--- src/rtl/lp_decimate_pkg.sv ---
// Shared widths and sample/vector types for the 8-in / 4-kept lowpass decimator.
package lp_decimate_pkg;
  localparam int NSAMP_C    = 8;
  localparam int IN_BITS_C  = 13;
  localparam int OUT_BITS_C = 12;
  localparam int NKEEP_C    = NSAMP_C / 2;

  typedef logic signed [IN_BITS_C-1:0]  in_samp_t;
  typedef logic signed [OUT_BITS_C-1:0] out_samp_t;

  typedef logic [NSAMP_C-1:0][IN_BITS_C-1:0]  in_vec_t;
  typedef logic [NSAMP_C-1:0][OUT_BITS_C-1:0] out_vec_t;
endpackage

--- src/rtl/lp_decimate_pack_if.sv ---
// Sample stream bus of lp_decimate_pack: lowpass beats in, packed decimated frames out.
interface lp_decimate_pack_if
  import lp_decimate_pkg::*;
  ();
  in_vec_t  dat_i;
  logic     dat_valid_i;
  logic     sync_i;
  out_vec_t dat_o;
  logic     dat_valid_o;
  logic     sat_o;

  modport master (
    output dat_i, dat_valid_i, sync_i,
    input  dat_o, dat_valid_o, sat_o
  );

  modport slave (
    input  dat_i, dat_valid_i, sync_i,
    output dat_o, dat_valid_o, sat_o
  );
endinterface

--- src/rtl/lp_requant.sv ---
// One-sample requantizer: halve a signed sample. With LP_DECIMATE_ROUND_EN defined it
// rounds half up and clips to the output range; otherwise it truncates and never clips.
module lp_requant #(
  parameter int IN_BITS  = 13,
  parameter int OUT_BITS = 12
) (
  input  logic signed [IN_BITS-1:0]  x_i,
  output logic signed [OUT_BITS-1:0] y_o,
  output logic                       sat_o
);
`ifdef LP_DECIMATE_ROUND_EN
  localparam logic signed [OUT_BITS-1:0] MAX_C = {1'b0, {(OUT_BITS-1){1'b1}}};
  localparam logic signed [OUT_BITS-1:0] MIN_C = {1'b1, {(OUT_BITS-1){1'b0}}};

  function automatic logic signed [IN_BITS-1:0] round_half_up(input logic signed [IN_BITS-1:0] x);
    logic signed [IN_BITS:0] sum;
    sum = $signed({x[IN_BITS-1], x}) + (IN_BITS+1)'(1);
    return IN_BITS'(sum >>> 1);
  endfunction

  // In range when every bit above the output sign bit matches it.
  function automatic logic in_range(input logic signed [IN_BITS-1:0] v);
    return (&v[IN_BITS-1:OUT_BITS-1]) || !(|v[IN_BITS-1:OUT_BITS-1]);
  endfunction

  function automatic logic signed [OUT_BITS-1:0] saturate(input logic signed [IN_BITS-1:0] v);
    if (in_range(v)) return v[OUT_BITS-1:0];
    return v[IN_BITS-1] ? MIN_C : MAX_C;
  endfunction

  logic signed [IN_BITS-1:0] rnd;

  always_comb begin
    rnd   = round_half_up(x_i);
    y_o   = saturate(rnd);
    sat_o = !in_range(rnd);
  end
`else
  function automatic logic signed [OUT_BITS-1:0] truncate(input logic signed [IN_BITS-1:0] x);
    return OUT_BITS'(x >>> 1);
  endfunction

  assign y_o   = truncate(x_i);
  assign sat_o = 1'b0;
`endif
endmodule

--- src/rtl/lp_decimate_pack.sv ---
// Decimate-by-2 of an 8-sample lowpass beat, requantize to 12 bits and pack two beats
// into one 8-sample output frame. Rounding/saturation selected by LP_DECIMATE_ROUND_EN.
module lp_decimate_pack
  import lp_decimate_pkg::*;
#(
  parameter int NSAMP    = NSAMP_C,
  parameter int IN_BITS  = IN_BITS_C,
  parameter int OUT_BITS = OUT_BITS_C
) (
  input  logic               clk_i,
  input  logic               rst_ni,
  lp_decimate_pack_if.slave  bus
);
  localparam int NKEEP = NSAMP / 2;

  logic [NKEEP-1:0][OUT_BITS-1:0] rq_samp;
  logic [NKEEP-1:0]               rq_sat;
  logic [NKEEP-1:0]               unused_odd;

  for (genvar k = 0; k < NKEEP; k++) begin : g_keep
    lp_requant #(.IN_BITS(IN_BITS), .OUT_BITS(OUT_BITS)) u_requant (
      .x_i   (bus.dat_i[2*k]),
      .y_o   (rq_samp[k]),
      .sat_o (rq_sat[k])
    );
    assign unused_odd[k] = ^bus.dat_i[2*k+1];
  end

  // Stage 1: requantized even samples with their qualifiers
  logic [NKEEP-1:0][OUT_BITS-1:0] samp_p1_d, samp_p1_q;
  logic [NKEEP-1:0]               sat_p1_d,  sat_p1_q;
  logic                           vld_p1_d,  vld_p1_q;
  logic                           sync_p1_d, sync_p1_q;

  always_comb begin
    samp_p1_d = rq_samp;
    sat_p1_d  = rq_sat;
    vld_p1_d  = bus.dat_valid_i;
    sync_p1_d = bus.sync_i & bus.dat_valid_i;
  end

  always_ff @(posedge clk_i or negedge rst_ni) begin
    if (!rst_ni) begin
      samp_p1_q <= '0;
      sat_p1_q  <= '0;
      vld_p1_q  <= 1'b0;
      sync_p1_q <= 1'b0;
    end else begin
      samp_p1_q <= samp_p1_d;
      sat_p1_q  <= sat_p1_d;
      vld_p1_q  <= vld_p1_d;
      sync_p1_q <= sync_p1_d;
    end
  end

  // Stage 2: half-frame pairing; sync always restarts a frame, dropping any held half
  logic                           phase_d,    phase_q;
  logic [NKEEP-1:0][OUT_BITS-1:0] hold_d,     hold_q;
  logic                           hold_sat_d, hold_sat_q;
  logic [NSAMP-1:0][OUT_BITS-1:0] dat_p2_d,   dat_p2_q;
  logic                           vld_p2_d,   vld_p2_q;
  logic                           sat_p2_d,   sat_p2_q;

  always_comb begin
    phase_d    = phase_q;
    hold_d     = hold_q;
    hold_sat_d = hold_sat_q;
    dat_p2_d   = dat_p2_q;
    vld_p2_d   = 1'b0;
    sat_p2_d   = 1'b0;
    if (vld_p1_q) begin
      if (!phase_q || sync_p1_q) begin
        hold_d     = samp_p1_q;
        hold_sat_d = |sat_p1_q;
        phase_d    = 1'b1;
      end else begin
        dat_p2_d = {samp_p1_q, hold_q};
        vld_p2_d = 1'b1;
        sat_p2_d = hold_sat_q | (|sat_p1_q);
        phase_d  = 1'b0;
      end
    end
  end

  always_ff @(posedge clk_i or negedge rst_ni) begin
    if (!rst_ni) begin
      phase_q    <= 1'b0;
      hold_q     <= '0;
      hold_sat_q <= 1'b0;
      dat_p2_q   <= '0;
      vld_p2_q   <= 1'b0;
      sat_p2_q   <= 1'b0;
    end else begin
      phase_q    <= phase_d;
      hold_q     <= hold_d;
      hold_sat_q <= hold_sat_d;
      dat_p2_q   <= dat_p2_d;
      vld_p2_q   <= vld_p2_d;
      sat_p2_q   <= sat_p2_d;
    end
  end

  assign bus.dat_o       = dat_p2_q;
  assign bus.dat_valid_o = vld_p2_q;
  assign bus.sat_o       = sat_p2_q;
endmodule

--- src/flat_wrapper.sv ---
// flat-port wrapper written by rule: the top's interface ports become plain ports
module lp_decimate_pack_flat import lp_decimate_pkg::*;
#(
  parameter int NSAMP    = NSAMP_C,
  parameter int IN_BITS  = IN_BITS_C,
  parameter int OUT_BITS = OUT_BITS_C
)
  (clk_i, rst_ni, bus_dat_i, bus_dat_valid_i, bus_sync_i, bus_dat_o, bus_dat_valid_o, bus_sat_o);
  lp_decimate_pack_if bus_i ();
  input  logic clk_i;
  input  logic rst_ni;
  input wire logic [$bits(bus_i.dat_i)-1:0] bus_dat_i;
  input wire logic [$bits(bus_i.dat_valid_i)-1:0] bus_dat_valid_i;
  input wire logic [$bits(bus_i.sync_i)-1:0] bus_sync_i;
  output wire logic [$bits(bus_i.dat_o)-1:0] bus_dat_o;
  output wire logic [$bits(bus_i.dat_valid_o)-1:0] bus_dat_valid_o;
  output wire logic [$bits(bus_i.sat_o)-1:0] bus_sat_o;
  assign bus_i.dat_i = bus_dat_i;
  assign bus_i.dat_valid_i = bus_dat_valid_i;
  assign bus_i.sync_i = bus_sync_i;
  assign bus_dat_o = bus_i.dat_o;
  assign bus_dat_valid_o = bus_i.dat_valid_o;
  assign bus_sat_o = bus_i.sat_o;
  lp_decimate_pack #(.NSAMP(NSAMP), .IN_BITS(IN_BITS), .OUT_BITS(OUT_BITS)) u_core (.clk_i(clk_i), .rst_ni(rst_ni), .bus(bus_i));
endmodule
--- config.mk ---
export PLATFORM = asap7
export DESIGN_NAME = lp_decimate_pack_flat
export DESIGN_NICKNAME = d
export VERILOG_FILES = /design/src/rtl/lp_decimate_pkg.sv /design/src/rtl/lp_decimate_pack_if.sv /design/src/rtl/lp_requant.sv /design/src/rtl/lp_decimate_pack.sv /design/src/flat_wrapper.sv
export SDC_FILE = /design/constraint.sdc
export NUM_CORES = 1
export LEC_CHECK = 0
export BUFFER_PORTS_ARGS = -buffer_cell BUFx2_ASAP7_75t_R
export CAP_MARGIN = 20
export CORE_MARGIN = 2
export CORE_UTILIZATION = 30
export CORNER = BC
export DETAILED_ROUTE_END_ITERATION = 10
export GPL_TIMING_DRIVEN = 0
export SYNTH_ARGS = -nofsm -noshare
export SYNTH_HDL_FRONTEND = slang
export SYNTH_SLANG_ARGS = --single-unit
--- constraint.sdc ---
# times in ps, capacitances in fF
create_clock -name clk_i -period 215 [get_ports clk_i]
set_input_delay 43 -clock clk_i [delete_from_list [all_inputs] [get_ports clk_i]]
set_output_delay 43 -clock clk_i [all_outputs]
set_load 2 [all_outputs]
==> impl_metrics.prom, run 1 <==
# TYPE chip_impl_metric gauge
chip_impl_metric{name="clock_sink_count",unit=""} 198
chip_impl_metric{name="sequential_share_of_the_synthesized_area",unit="%"} 63.7
chip_impl_metric{name="vdd_drop_max",unit="mV"} 5.72
chip_impl_metric{name="detail-route-antenna-nets",unit=""} 0
chip_impl_metric{name="first_pass_grt_wire_length",unit="mm"} 4.59
chip_impl_metric{name="power_density_of_the_placed_cells",unit="nW/µm²"} 24500
chip_impl_info{name="final_common_cell",value="BUFx2_ASAP7_75t_R"} 1
chip_impl_metric{name="post-cts-setup-buffers",unit=""} 0
chip_impl_metric{name="syn_area_per_cell",unit="µm²"} 0.179
chip_impl_info{name="cts.root.buffer_cell",value="BUFx4_ASAP7_75t_R"} 1
chip_impl_metric{name="worstPathRequired",unit="ps"} 276
chip_impl_metric{name="synth.top_cell.area_share",unit="%"} 63.7
chip_impl_metric{name="hold_buffers",unit=""} 153
chip_impl_info{name="synthDominantAreaCellType",value="DFFASRHQNx1_ASAP7_75t_R"} 1
chip_impl_metric{name="fin_worst_skew",unit="ps"} 3.88
chip_impl_metric{name="layout.nets",unit=""} 1288
chip_impl_metric{name="largest_net_degree_at_the_start_of_global_routing",unit=""} 60
chip_impl_metric{name="power.leakage",unit="nW"} 72.1
chip_impl_info{name="crit_path_start_kind",value="flip-flop"} 1
chip_impl_metric{name="postLayoutSetupSlackWorst",unit="ps"} 21.6
chip_impl_metric{name="hold_slack",unit="ps"} 9.11
chip_impl_info{name="regToRegStartpoint",value="u_core.phase_q$_DFFE_PN0P_"} 1
chip_impl_metric{name="mappedNetlistArea",unit="µm²"} 118
chip_impl_info{name="layout.cells.most_common_list",value="BUFx2_ASAP7_75t_R, DFFASRHQNx1_ASAP7_75t_R, TIEHIx1_ASAP7_75t_R"} 1
chip_impl_metric{name="post_cts_resize_count",unit=""} 0
chip_impl_metric{name="layout_worst_path_cycle_share",unit="%"} 89.9
chip_impl_metric{name="finalWirelength",unit="mm"} 3.05
chip_impl_metric{name="power",unit="W"} 0.00388
chip_impl_metric{name="syn-instance-count",unit=""} 659
chip_impl_metric{name="clkLatencyLatePin",unit="ps"} 67
chip_impl_metric{name="drc",unit=""} 0
chip_impl_info{name="cts_tree",value="built"} 1
chip_impl_metric{name="finalInstanceArea",unit="µm²"} 158
chip_impl_metric{name="floorplan.initialDensity",unit="%"} 30.7
chip_impl_metric{name="instance_area_after_placement",unit="µm²"} 142
chip_impl_metric{name="clock_buffer_count_from_cts",unit=""} 17
chip_impl_metric{name="route.detailed.vias_per_inst",unit=""} 6.28
chip_impl_metric{name="maxCapViolCount",unit=""} 0
chip_impl_metric{name="ctsLongestPathBuffers",unit=""} 2
chip_impl_metric{name="diodes",unit=""} 0
chip_impl_info{name="synthTopCellsByArea",value="DFFASRHQNx1_ASAP7_75t_R, AOI21x1_ASAP7_75t_R, AND4x1_ASAP7_75t_R"} 1
chip_impl_metric{name="tightestPinTransition",unit="ps"} 118
chip_impl_metric{name="reg2reg_depth",unit=""} 5
chip_impl_info{name="critPathKind",value="reg -> reg"} 1
chip_impl_metric{name="dieArea",unit="µm²"} 567
chip_impl_metric{name="detailroute.via_count",unit=""} 8387
chip_impl_metric{name="timing.final.max_slew_violations",unit=""} 0
chip_impl_metric{name="fp.dieH",unit="µm"} 23.8
chip_impl_metric{name="grt_pass1_vias",unit=""} 7929
chip_impl_info{name="regToRegEndpoint",value="u_core.bus.dat_o[52]$_DFFE_PN0P_"} 1
chip_impl_metric{name="ys_seq_elements",unit=""} 198
chip_impl_metric{name="clkTransAtPathRegs",unit="ps"} 14
chip_impl_info{name="rsz0062_at_grt",value="false"} 1
chip_impl_metric{name="worst_slew_margin_rel",unit="%"} 63.3
chip_impl_metric{name="post_route_cells_drive_above_1_share",unit="%"} 37.9
chip_impl_metric{name="placed_wire_length_estimate_after_detailed_placement",unit="mm"} 2.22
chip_impl_metric{name="routabilityCongestion",unit=""} 0.543
chip_impl_info{name="crit_path_end_kind",value="flip-flop"} 1
chip_impl_metric{name="dp_slack",unit="ps"} 22.4
chip_impl_metric{name="i_o_buffers",unit=""} 149
chip_impl_metric{name="fin_crit",unit="ps"} 193
chip_impl_metric{name="areaGrowthSynthToFinish",unit="%"} 34.6
chip_impl_metric{name="ctsHtreeMaxLevel",unit=""} 4
chip_impl_metric{name="gr-total-overflow",unit=""} 0
chip_impl_metric{name="worst_case_register_to_register_setup_slack",unit="ps"} 22
chip_impl_info{name="run_status",value="completed"} 1
chip_impl_metric{name="design.core.area",unit="µm²"} 383
chip_impl_metric{name="first_iter_violations",unit=""} 147
chip_impl_metric{name="ys.warnings.count",unit=""} 1
chip_impl_metric{name="finalSetupTns",unit="ps"} 0
chip_impl_metric{name="largest_register_ff_count",unit=""} 96
chip_impl_metric{name="setup_violations",unit=""} 0
chip_impl_metric{name="ports_placed_on_the_boundary",unit=""} 206
chip_impl_metric{name="timing.fmax",unit="MHz"} 5170
chip_impl_metric{name="routedWlPerCell",unit="µm"} 2.28
chip_impl_metric{name="grt_util_all_layers",unit="%"} 6.65
chip_impl_metric{name="critical_path_arrival",unit="ps"} 254
chip_impl_metric{name="core.rowCount",unit=""} 72
chip_impl_metric{name="die_width",unit="µm"} 23.8
chip_impl_metric{name="crit_path_max_fanout",unit=""} 10
chip_impl_metric{name="timing.final.hold_violations",unit=""} 0
chip_impl_metric{name="post_synth_num_cell_types",unit=""} 17
chip_impl_info{name="worstHoldPathType",value="in -> async"} 1
chip_impl_metric{name="detailedRoute.firstPassIterationCount",unit=""} 4
==> worst max path at each step <==
stage | from | to | slack (ps)
6_report | u_core.phase_q$_DFFE_PN0P_ | u_core.bus.dat_o[52]$_DFFE_PN0P_ | 22
5_1_grt | u_core.phase_q$_DFFE_PN0P_ | u_core.bus.dat_o[52]$_DFFE_PN0P_ | 11
4_1_cts | u_core.phase_q$_DFFE_PN0P_ | u_core.bus.dat_o[52]$_DFFE_PN0P_ | 21
3_5_place_dp | u_core.phase_q$_DFFE_PN0P_ | u_core.bus.dat_o[52]$_DFFE_PN0P_ | 22
3_3_place_gp | rst_ni | u_core.samp_p1_q[8]$_DFF_PN0_ | -96
2_1_floorplan | u_core.phase_q$_DFFE_PN0P_ | u_core.hold_q[37]$_DFFE_PN0P_ | 53
==> per-stage QoR <==
| stage | instances | utilization, % |
|---|---|---|
| floorplan | 856 | - |
| global placement | 1149 | 36.9 |
| detailed placement | 1152 | 37.2 |
| CTS | 1336 | 41.4 |
| global route | 1336 | 41.4 |
| finish | 1336 | 41.4 |
==> synth_stat cells (all sizes together) <==
cell / count
DFFASRHQN: 198
TIEHI: 1
OR3: 1
AND2: 2
AND4: 96
OR4: 1
AO21: 1
OA211: 48
AOI21: 144
INV: 104
OA21: 1
BUF: 62
==> cell type report <==
type | instances | area [µm²]
tap | 144 | 4.20
tie | 198 | 8.66
multi-input combinational | 294 | 32.7
inverter | 104 | 4.61
clock buffer | 22 | 4.10
clock inverter | 9 | 0.816
buffer | 62 | 5.31
sequential | 198 | 75.1
timing repair buffer | 305 | 23.0
fill | 1911 | 225
==> layer usage <==
layer	vias up	routed length [µm]	GRT usage (%)
M7	-	0	0
M6	0	0	0
M5	0	127	2.22
M4	107	263	3.07
M3	367	1500	13.4
M2	4812	1160	14.0
M1	3101	-	-
==> where the power goes <==
| part | internal [W] | leakage (nW) | total, W | switching [W] |
|---|---|---|---|---|
| clock | 0.000553 | 4.45 | 0.00108 | 0.000524 |
| combinational | 0.000444 | 43.5 | 0.000981 | 0.000537 |
| sequential | 0.00160 | 24.2 | 0.00182 | 0.000217 |
| total | 0.00260 | 72.1 | 0.00388 | 0.00128 |
==> cells by family after synthesis <==
group | after synthesis | synth area share [%]
AOI/OAI and AO/OA | 194 | 19.2
buffers and inverters | 166 | 8.42
DFF | 198 | 63.7
other | 1 | 0.0371
and+or+nand+nor | 100 | 8.63
==> worst max-delay path: stages, from the launching register on <==
cell and delay [ps]:
DFFASRHQNx1_ASAP7_75t_R 58, INVx2_ASAP7_75t_R 24, BUFx2_ASAP7_75t_R 30, BUFx2_ASAP7_75t_R 31, AND4x1_ASAP7_75t_R 31, AOI21x1_ASAP7_75t_R 8
No activity file was read; power rests on OpenSTA's default activity.
==> run 2: changes to the inputs <==
--- a/config.mk
+++ b/config.mk
@@ -7,7 +7,6 @@
 export LEC_CHECK = 0
 export BUFFER_PORTS_ARGS = -buffer_cell BUFx2_ASAP7_75t_R
 export CAP_MARGIN = 20
-export CORE_MARGIN = 2
 export CORE_UTILIZATION = 30
 export CORNER = BC
 export DETAILED_ROUTE_END_ITERATION = 10
==> constraint.sdc (replaced) <==
# times in ps, capacitances in fF
create_clock -name clk_i -period 192 [get_ports clk_i]
set_input_delay 38.4 -clock clk_i [delete_from_list [all_inputs] [get_ports clk_i]]
set_output_delay 38.4 -clock clk_i [all_outputs]
set_load 2 [all_outputs]
==> impl_metrics.prom, run 2 (same netlist as run 1, synthesis figures left out) <==
# TYPE chip_impl_metric gauge
chip_impl_metric{name="die_width",unit="µm"} 21.8
chip_impl_metric{name="vdd_drop_max",unit="mV"} 7.23
chip_impl_metric{name="grt_pass1_vias",unit=""} 8163
chip_impl_metric{name="postLayoutCoreUtil",unit="%"} 41.0
chip_impl_metric{name="critical_path_arrival",unit="ps"} 233
chip_impl_metric{name="diodes",unit=""} 0
chip_impl_metric{name="largest_net_degree_at_the_start_of_global_routing",unit=""} 72
chip_impl_metric{name="postLayoutSetupSlackWorst",unit="ps"} 9.24
chip_impl_info{name="cts.root.buffer_cell",value="BUFx4_ASAP7_75t_R"} 1
chip_impl_metric{name="multiInputGateArea",unit="µm²"} 32.7
chip_impl_metric{name="ctsHtreeMaxLevel",unit=""} 4
chip_impl_metric{name="placed_wire_length_estimate_after_detailed_placement",unit="mm"} 2.04
chip_impl_metric{name="instance_area_after_placement",unit="µm²"} 142
chip_impl_metric{name="largest_register_ff_count",unit=""} 96
chip_impl_info{name="run_status",value="completed"} 1
chip_impl_info{name="critPathKind",value="reg -> reg"} 1
chip_impl_metric{name="design.core.area",unit="µm²"} 390
chip_impl_metric{name="timing.final.hold_violations",unit=""} 0
chip_impl_metric{name="crit_path_max_fanout",unit=""} 10
chip_impl_metric{name="worstPathRequired",unit="ps"} 242
chip_impl_metric{name="ff_latch_area",unit="µm²"} 75.1
chip_impl_info{name="hp-start",value="bus_dat_i[79]"} 1
chip_impl_metric{name="fin_crit",unit="ps"} 183
chip_impl_metric{name="timing.final.max_slew_violations",unit=""} 0
chip_impl_info{name="regToRegStartpoint",value="u_core.sync_p1_q$_DFF_PN0_"} 1
chip_impl_metric{name="finalInstanceArea",unit="µm²"} 160
chip_impl_metric{name="clkLatencyLatePin",unit="ps"} 66
chip_impl_metric{name="dieArea",unit="µm²"} 476
chip_impl_metric{name="detailroute.via_count",unit=""} 8396
chip_impl_metric{name="i_o_buffers",unit=""} 149
chip_impl_info{name="cts_tree",value="built"} 1
chip_impl_metric{name="worst_slew_margin_rel",unit="%"} 59.7
chip_impl_metric{name="first_iter_violations",unit=""} 100
chip_impl_metric{name="fin_worst_skew",unit="ps"} 5.07
chip_impl_metric{name="areaGrowthSynthToFinish",unit="%"} 35.5
chip_impl_metric{name="post_cts_resize_count",unit=""} 0
chip_impl_metric{name="routedWlPerCell",unit="µm"} 2.12
chip_impl_metric{name="floorplan.initialDensity",unit="%"} 30.2
chip_impl_metric{name="layout.filler_cells",unit=""} 1920
chip_impl_metric{name="post_route_cells_drive_above_1_share",unit="%"} 37.9
chip_impl_metric{name="clkTransAtPathRegs",unit="ps"} 16
chip_impl_metric{name="layout.nets",unit=""} 1288
chip_impl_metric{name="maxCapViolCount",unit=""} 0
chip_impl_metric{name="tightestPinTransition",unit="ps"} 129
chip_impl_metric{name="power.leakage",unit="nW"} 72.3
chip_impl_metric{name="power_density_of_the_placed_cells",unit="nW/µm²"} 27400
chip_impl_metric{name="dp_slack",unit="ps"} 2.89
chip_impl_info{name="worstHoldPathType",value="in -> reg"} 1
chip_impl_metric{name="finalWirelength",unit="mm"} 2.83
chip_impl_metric{name="first_pass_grt_wire_length",unit="mm"} 4.45
chip_impl_metric{name="detailedRoute.firstPassIterationCount",unit=""} 3
chip_impl_metric{name="ctsLongestPathBuffers",unit=""} 2
chip_impl_metric{name="core.rowCount",unit=""} 73
chip_impl_metric{name="gr-total-overflow",unit=""} 0
chip_impl_info{name="crit_path_start_kind",value="flip-flop"} 1
chip_impl_info{name="layout.cells.most_common_list",value="BUFx2_ASAP7_75t_R, DFFASRHQNx1_ASAP7_75t_R, TIEHIx1_ASAP7_75t_R"} 1
chip_impl_metric{name="ports_placed_on_the_boundary",unit=""} 206
chip_impl_info{name="final_common_cell",value="BUFx2_ASAP7_75t_R"} 1
chip_impl_metric{name="hold_slack",unit="ps"} 4.63
chip_impl_metric{name="drc",unit=""} 0
chip_impl_metric{name="setup_violations",unit=""} 0
chip_impl_metric{name="routabilityCongestion",unit=""} 0.555
chip_impl_metric{name="clock_buffer_count_from_cts",unit=""} 17
chip_impl_metric{name="route.detailed.vias_per_inst",unit=""} 6.28
chip_impl_metric{name="layout_worst_path_cycle_share",unit="%"} 95.2
chip_impl_info{name="rsz0062_at_grt",value="false"} 1
chip_impl_metric{name="detail-route-antenna-nets",unit=""} 0
chip_impl_info{name="crit_path_end_kind",value="flip-flop"} 1
chip_impl_metric{name="clock_sink_count",unit=""} 198
chip_impl_metric{name="grt_util_all_layers",unit="%"} 7.49
chip_impl_metric{name="timing.fmax",unit="MHz"} 5470
chip_impl_info{name="crit_start",value="u_core.sync_p1_q$_DFF_PN0_"} 1
chip_impl_metric{name="fp.dieH",unit="µm"} 21.8
[run 2: timing repair]
item                                   CTS  global route
setup buffers                            2             0
hold buffers                           151             0
endpoints found under the hold margin  117             0
setup endpoints to repair                1             0
[run 2: layout make-up]
type,instances,area share (%)
buffer,62,3.32
clock buffer,19,2.37
clock inverter,12,1.36
inverter,104,2.89
multi-input combinational,294,20.5
sequential,198,47.0
tap,146,2.67
tie,198,5.43
timing repair buffer,305,14.4
[run 2: path summary, 6_finish.rpt]
| check | to | slack (ps) | cells past startpoint |
|---|---|---|---|
| hold reg to reg | u_core.hold_q[0]$_DFFE_PN0P_ | 38 | 1 |
| setup / recovery | u_core.bus.dat_o[89]$_DFFE_PN0P_ | 9 | 7 |
| hold / removal | u_core.samp_p1_q[36]$_DFF_PN0_ | 5 | 4 |
| setup reg to reg | u_core.bus.dat_o[89]$_DFFE_PN0P_ | 9 | 7 |
| max in group asynchronous | u_core.samp_p1_q[34]$_DFF_PN0_ | 92 | 5 |
| min in group asynchronous | u_core.samp_p1_q[10]$_DFF_PN0_ | 10 | 4 |
[run 2: worst max-delay path, stage by stage (launching register included)]
cell and delay, ps:
DFFASRHQNx1_ASAP7_75t_R 43, BUFx6f_ASAP7_75t_R 18, INVx3_ASAP7_75t_R 9, OR3x1_ASAP7_75t_R 21
BUFx3_ASAP7_75t_R 22, BUFx12f_ASAP7_75t_R 19, BUFx12f_ASAP7_75t_R 17, AOI21x1_ASAP7_75t_R 10
[run 2: routing by layer]
layer / global-route usage (%) / routed length [µm] / share of wire, % / vias up
M1: - / - / - / 3101
M2: 16.5 / 1110 / 39 / 4799
M3: 15.7 / 1460 / 51 / 393
M4: 1.95 / 163 / 5.8 / 103
M5: 2.42 / 104 / 3.7 / 0
M6: 0 / 0 / 0 / 0
M7: 0 / 0 / 0 / -
[run 2: metrics by stage]
stage	TNS, ps	power [W]	instances
after global routing	0	0.00452	1338
after CTS	0	0.00441	1338
final	0	0.00437	1338
after detailed placement	0	0.00311	1154
after global placement	-17980	0.00311	1151
after floorplan	0	0.00270	856
[run 2: where the power goes]
part / switching, W / total [W] / internal [W]
combinational: 0.000592 / 0.00109 / 0.000499
sequential: 0.000247 / 0.00204 / 0.00179
clock: 0.000634 / 0.00124 / 0.000605
==> run 3: changes to the inputs <==
--- a/config.mk
+++ b/config.mk
@@ -11,6 +11,9 @@
 export CORNER = BC
 export DETAILED_ROUTE_END_ITERATION = 10
 export GPL_TIMING_DRIVEN = 0
+export SKIP_LAST_GASP = 1
 export SYNTH_ARGS = -nofsm -noshare
 export SYNTH_HDL_FRONTEND = slang
+export SYNTH_HIERARCHICAL = 1
+export SYNTH_MINIMUM_KEEP_SIZE = 0
 export SYNTH_SLANG_ARGS = --single-unit
==> impl_metrics.prom, run 3 <==
# TYPE chip_impl_metric gauge
chip_impl_metric{name="detail_route.wirelength.m2",unit="mm"} 1.19
chip_impl_metric{name="power.leakage",unit="nW"} 78.4
chip_impl_metric{name="largest_net_degree_at_the_start_of_global_routing",unit=""} 71
chip_impl_metric{name="post_route_cells_drive_above_1_share",unit="%"} 42.6
chip_impl_info{name="layout.cells.most_common_list",value="BUFx2_ASAP7_75t_R, DFFASRHQNx1_ASAP7_75t_R, TIEHIx1_ASAP7_75t_R"} 1
chip_impl_metric{name="timing.final.max_slew_violations",unit=""} 0
chip_impl_metric{name="wl_m4",unit="µm"} 226
chip_impl_metric{name="timing.fmax",unit="MHz"} 5390
chip_impl_metric{name="worst_case_register_to_register_setup_slack",unit="ps"} 7
chip_impl_metric{name="gr-total-overflow",unit=""} 0
chip_impl_metric{name="detailedRoute.firstPassIterationCount",unit=""} 4
chip_impl_metric{name="floorplan.initialDensity",unit="%"} 30.6
chip_impl_metric{name="layout.filler_cells",unit=""} 2045
chip_impl_metric{name="instance_area_after_placement",unit="µm²"} 145
chip_impl_metric{name="detailroute.via_count",unit=""} 9044
chip_impl_metric{name="grt_util_all_layers",unit="%"} 7.39
chip_impl_metric{name="ctsHtreeMaxLevel",unit=""} 1
chip_impl_metric{name="power_density_of_the_placed_cells",unit="nW/µm²"} 27900
chip_impl_metric{name="m3WireLength",unit="mm"} 1.51
chip_impl_info{name="final_common_cell",value="BUFx2_ASAP7_75t_R"} 1
chip_impl_metric{name="first_pass_grt_wire_length",unit="mm"} 4.68
chip_impl_metric{name="reg2reg_depth",unit=""} 6
chip_impl_info{name="synthTopCellsByArea",value="DFFASRHQNx1_ASAP7_75t_R, AOI21x1_ASAP7_75t_R, AND4x1_ASAP7_75t_R"} 1
chip_impl_metric{name="layout_worst_path_cycle_share",unit="%"} 96.7
chip_impl_info{name="critPathKind",value="reg -> out"} 1
chip_impl_metric{name="placed_wire_length_estimate_after_detailed_placement",unit="mm"} 2.11
chip_impl_metric{name="layout.nets",unit=""} 1403
chip_impl_metric{name="fp.dieH",unit="µm"} 22.3
chip_impl_info{name="critical-path-slowest-cell",value="DFFASRHQNx1_ASAP7_75t_R"} 1
chip_impl_metric{name="clkTransAtPathRegs",unit="ps"} 12
chip_impl_metric{name="fin_crit",unit="ps"} 186
chip_impl_metric{name="setup_violations",unit=""} 0
chip_impl_info{name="regToRegStartpoint",value="u_core/phase_q$_DFFE_PN0P_"} 1
chip_impl_metric{name="grt_pass1_vias",unit=""} 8452
chip_impl_metric{name="first_iter_violations",unit=""} 155
chip_impl_info{name="timing.critical_path.max_delay_family",value="flip-flops"} 1
chip_impl_metric{name="instances_no_fill",unit=""} 1460
chip_impl_metric{name="maxCapViolCount",unit=""} 0
chip_impl_metric{name="post_synth_num_cell_types",unit=""} 17
chip_impl_metric{name="crit_path_max_fanout",unit=""} 2
chip_impl_metric{name="path_buf_inv",unit=""} 2
chip_impl_info{name="synthDominantAreaCellType",value="DFFASRHQNx1_ASAP7_75t_R"} 1
chip_impl_info{name="worstHoldPathType",value="in -> reg"} 1
chip_impl_info{name="hp-start",value="bus_dat_i[11]"} 1
chip_impl_metric{name="worst_slew_margin_rel",unit="%"} 49.2
chip_impl_info{name="worstPathCellList",value="INVx1 -> BUFx3"} 1
chip_impl_metric{name="postLayoutCoreUtil",unit="%"} 42.0
chip_impl_metric{name="mappedNetlistArea",unit="µm²"} 123
chip_impl_info{name="crit_start",value="u_core/bus.dat_o[14]$_DFFE_PN0P_"} 1
chip_impl_info{name="crit_path_end_kind",value="primary output"} 1
chip_impl_metric{name="worstPathRequired",unit="ps"} 154
chip_impl_metric{name="finalInstanceArea",unit="µm²"} 170
chip_impl_metric{name="design.core.area",unit="µm²"} 404
chip_impl_metric{name="synth.top_cell.area_share",unit="%"} 62.1
chip_impl_metric{name="largest_register_ff_count",unit=""} 96
chip_impl_metric{name="clock_sink_count",unit=""} 202
chip_impl_metric{name="synth-async-reset-ratio",unit="%"} 100
chip_impl_metric{name="clock_buffer_count_from_cts",unit=""} 25
chip_impl_info{name="synth-main-ff-cell",value="DFFASRHQNx1_ASAP7_75t_R"} 1
chip_impl_info{name="cts_tree",value="built"} 1
chip_impl_metric{name="die_width",unit="µm"} 22.3
chip_impl_metric{name="tightestPinTransition",unit="ps"} 163
chip_impl_metric{name="route.detailed.vias_per_inst",unit=""} 6.19
chip_impl_info{name="regToRegEndpoint",value="u_core/bus.dat_o[21]$_DFFE_PN0P_"} 1
chip_impl_info{name="timing.hold.worst_endpoint",value="u_core/samp_p1_q[10]$_DFF_PN0_"} 1
chip_impl_metric{name="timing.hold.worst_path_depth",unit=""} 5
chip_impl_metric{name="dieArea",unit="µm²"} 496
chip_impl_metric{name="dp_slack",unit="ps"} 4.67
chip_impl_metric{name="postLayoutSetupSlackWorst",unit="ps"} 6.42
chip_impl_metric{name="slowest_delay",unit="ps"} 48
chip_impl_info{name="synthMostInstantiatedCell",value="DFFASRHQNx1_ASAP7_75t_R"} 1
chip_impl_metric{name="core.rowCount",unit=""} 74
chip_impl_metric{name="ports_placed_on_the_boundary",unit=""} 206
chip_impl_metric{name="routabilityCongestion",unit=""} 0.530
chip_impl_metric{name="clkLatencyLatePin",unit="ps"} 72
chip_impl_metric{name="timing.final.hold_violations",unit=""} 0
chip_impl_metric{name="sequential_share_of_the_synthesized_area",unit="%"} 62.1
chip_impl_metric{name="syn-instance-count",unit=""} 720
chip_impl_info{name="rsz0062_at_grt",value="true"} 1
chip_impl_metric{name="detail-route-antenna-nets",unit=""} 0
chip_impl_info{name="run_status",value="completed"} 1
chip_impl_info{name="post_synth_most_frequent_cells",value="DFFASRHQNx1_ASAP7_75t_R, AOI21x1_ASAP7_75t_R, BUFx2_ASAP7_75t_R, INVx1_ASAP7_75t_R, AND4x1_ASAP7_75t_R"} 1
chip_impl_metric{name="ys_seq_elements",unit=""} 202
chip_impl_metric{name="fin_worst_skew",unit="ps"} 5.16
chip_impl_metric{name="critical_path_arrival",unit="ps"} 147
chip_impl_metric{name="ctsLongestPathBuffers",unit=""} 3
chip_impl_metric{name="power",unit="W"} 0.00472
chip_impl_metric{name="drc",unit=""} 0
chip_impl_metric{name="diodes",unit=""} 0
chip_impl_metric{name="finalWirelength",unit="mm"} 3.05
chip_impl_metric{name="syn_area_per_cell",unit="µm²"} 0.171
chip_impl_info{name="cts.root.buffer_cell",value="BUFx4_ASAP7_75t_R"} 1
chip_impl_info{name="crit_path_start_kind",value="flip-flop"} 1
chip_impl_metric{name="place.detailed.instances",unit=""} 1173
chip_impl_metric{name="vdd_drop_max",unit="mV"} 5.67
chip_impl_metric{name="i_o_buffers",unit=""} 101
chip_impl_metric{name="routedWlPerCell",unit="µm"} 2.09
chip_impl_metric{name="areaGrowthSynthToFinish",unit="%"} 37.5
chip_impl_metric{name="ys.warnings.count",unit=""} 37
-- run 3: cell types whose count changed in the layout (fill, tap and decap cells not counted), sizes merged, moves of 2 or more --
cell       delta
AOI21         +2
TIEHI         +4
CKINVDC       -4
TIELO         +4
INV           -9
BUF         +119
DFFASRHQN     +4
-- run 3: repair_timing --
item	in CTS	in global routing
setup buffers	0	40
endpoints found under the setup margin	0	57
hold buffers	203	0
resized for setup	0	3
hold endpoints to repair	182	0
-- run 3: final cells by class --
cell class | count | area (µm²) | area share (%)
Sequential cell | 202 | 76.6 | 45.2
Multi-Input combinational cell | 296 | 33.0 | 19.5
Timing Repair Buffer | 347 | 26.7 | 15.7
Tie cell | 206 | 9.01 | 5.31
Buffer | 115 | 9.00 | 5.31
Clock buffer | 43 | 6.36 | 3.75
Inverter | 102 | 4.51 | 2.66
Tap cell | 148 | 4.32 | 2.55
Clock inverter | 1 | 0.0729 | 0.0430
-- run 3: cells by family (layout without fill, tap and decap cells) --
family,after synthesis,after routing,synth area share (%)
DFF,202,202,62.1
AOI/OAI and AO/OA,197,197,18.6
other,5,206,0.177
buffers and inverters,217,608,10.9
and+or+nand+nor,99,99,8.17
-- run 3: report_power, final --
part | leakage (nW) | internal (W) | total [W] | switching (W)
logic | 48.3 | 0.000616 | 0.00127 | 0.000651
clock network | 5.40 | 0.000827 | 0.00140 | 0.000571
registers | 24.7 | 0.00183 | 0.00206 | 0.000231
total | 78.4 | 0.00327 | 0.00472 | 0.00145
-- run 3: routing by layer --
layer  track usage (%)  vias to the layer above  share of wire, %
M7                   0                        -                 0
M6                   0                        0                 0
M5                2.16                        0               3.9
M4                1.63                      122               7.4
M3                15.3                      466                50
M2                17.0                     5118                39
M1                   -                     3338                 -
-- run 3: stage by stage --
| stage | hold WS, ps | TNS (ps) |
|---|---|---|
| 2_1_floorplan | 21.5 | 0 |
| 3_3_place_gp | 38.5 | -20234 |
| 3_5_place_dp | 39.0 | 0 |
| 4_1_cts | 6.87 | 0 |
| 5_1_grt | 5.34 | -4.99 |
| 6_report | 11.2 | 0 |
-- run 3: worst max-delay path by stage --
| stage | to | cells past startpoint |
|---|---|---|
| floorplan | u_core/hold_q[10]$_DFFE_PN0P_ | 5 |
| global placement | u_core/samp_p1_q[22]$_DFF_PN0_ | 1 |
| detailed placement | u_core/hold_q[3]$_DFFE_PN0P_ | 5 |
| CTS | bus_dat_o[13] | 2 |
| global route | bus_dat_o[14] | 2 |
| finish | bus_dat_o[14] | 2 |
-- run 3: worst reg2reg max path, stage delays in order (launching register included) --
cell	delay [ps]
DFFASRHQNx1_ASAP7_75t_R	52
BUFx3_ASAP7_75t_R	22
OR3x1_ASAP7_75t_R	19
BUFx3_ASAP7_75t_R	22
BUFx12f_ASAP7_75t_R	23
BUFx12f_ASAP7_75t_R	16
AOI21x1_ASAP7_75t_R	17
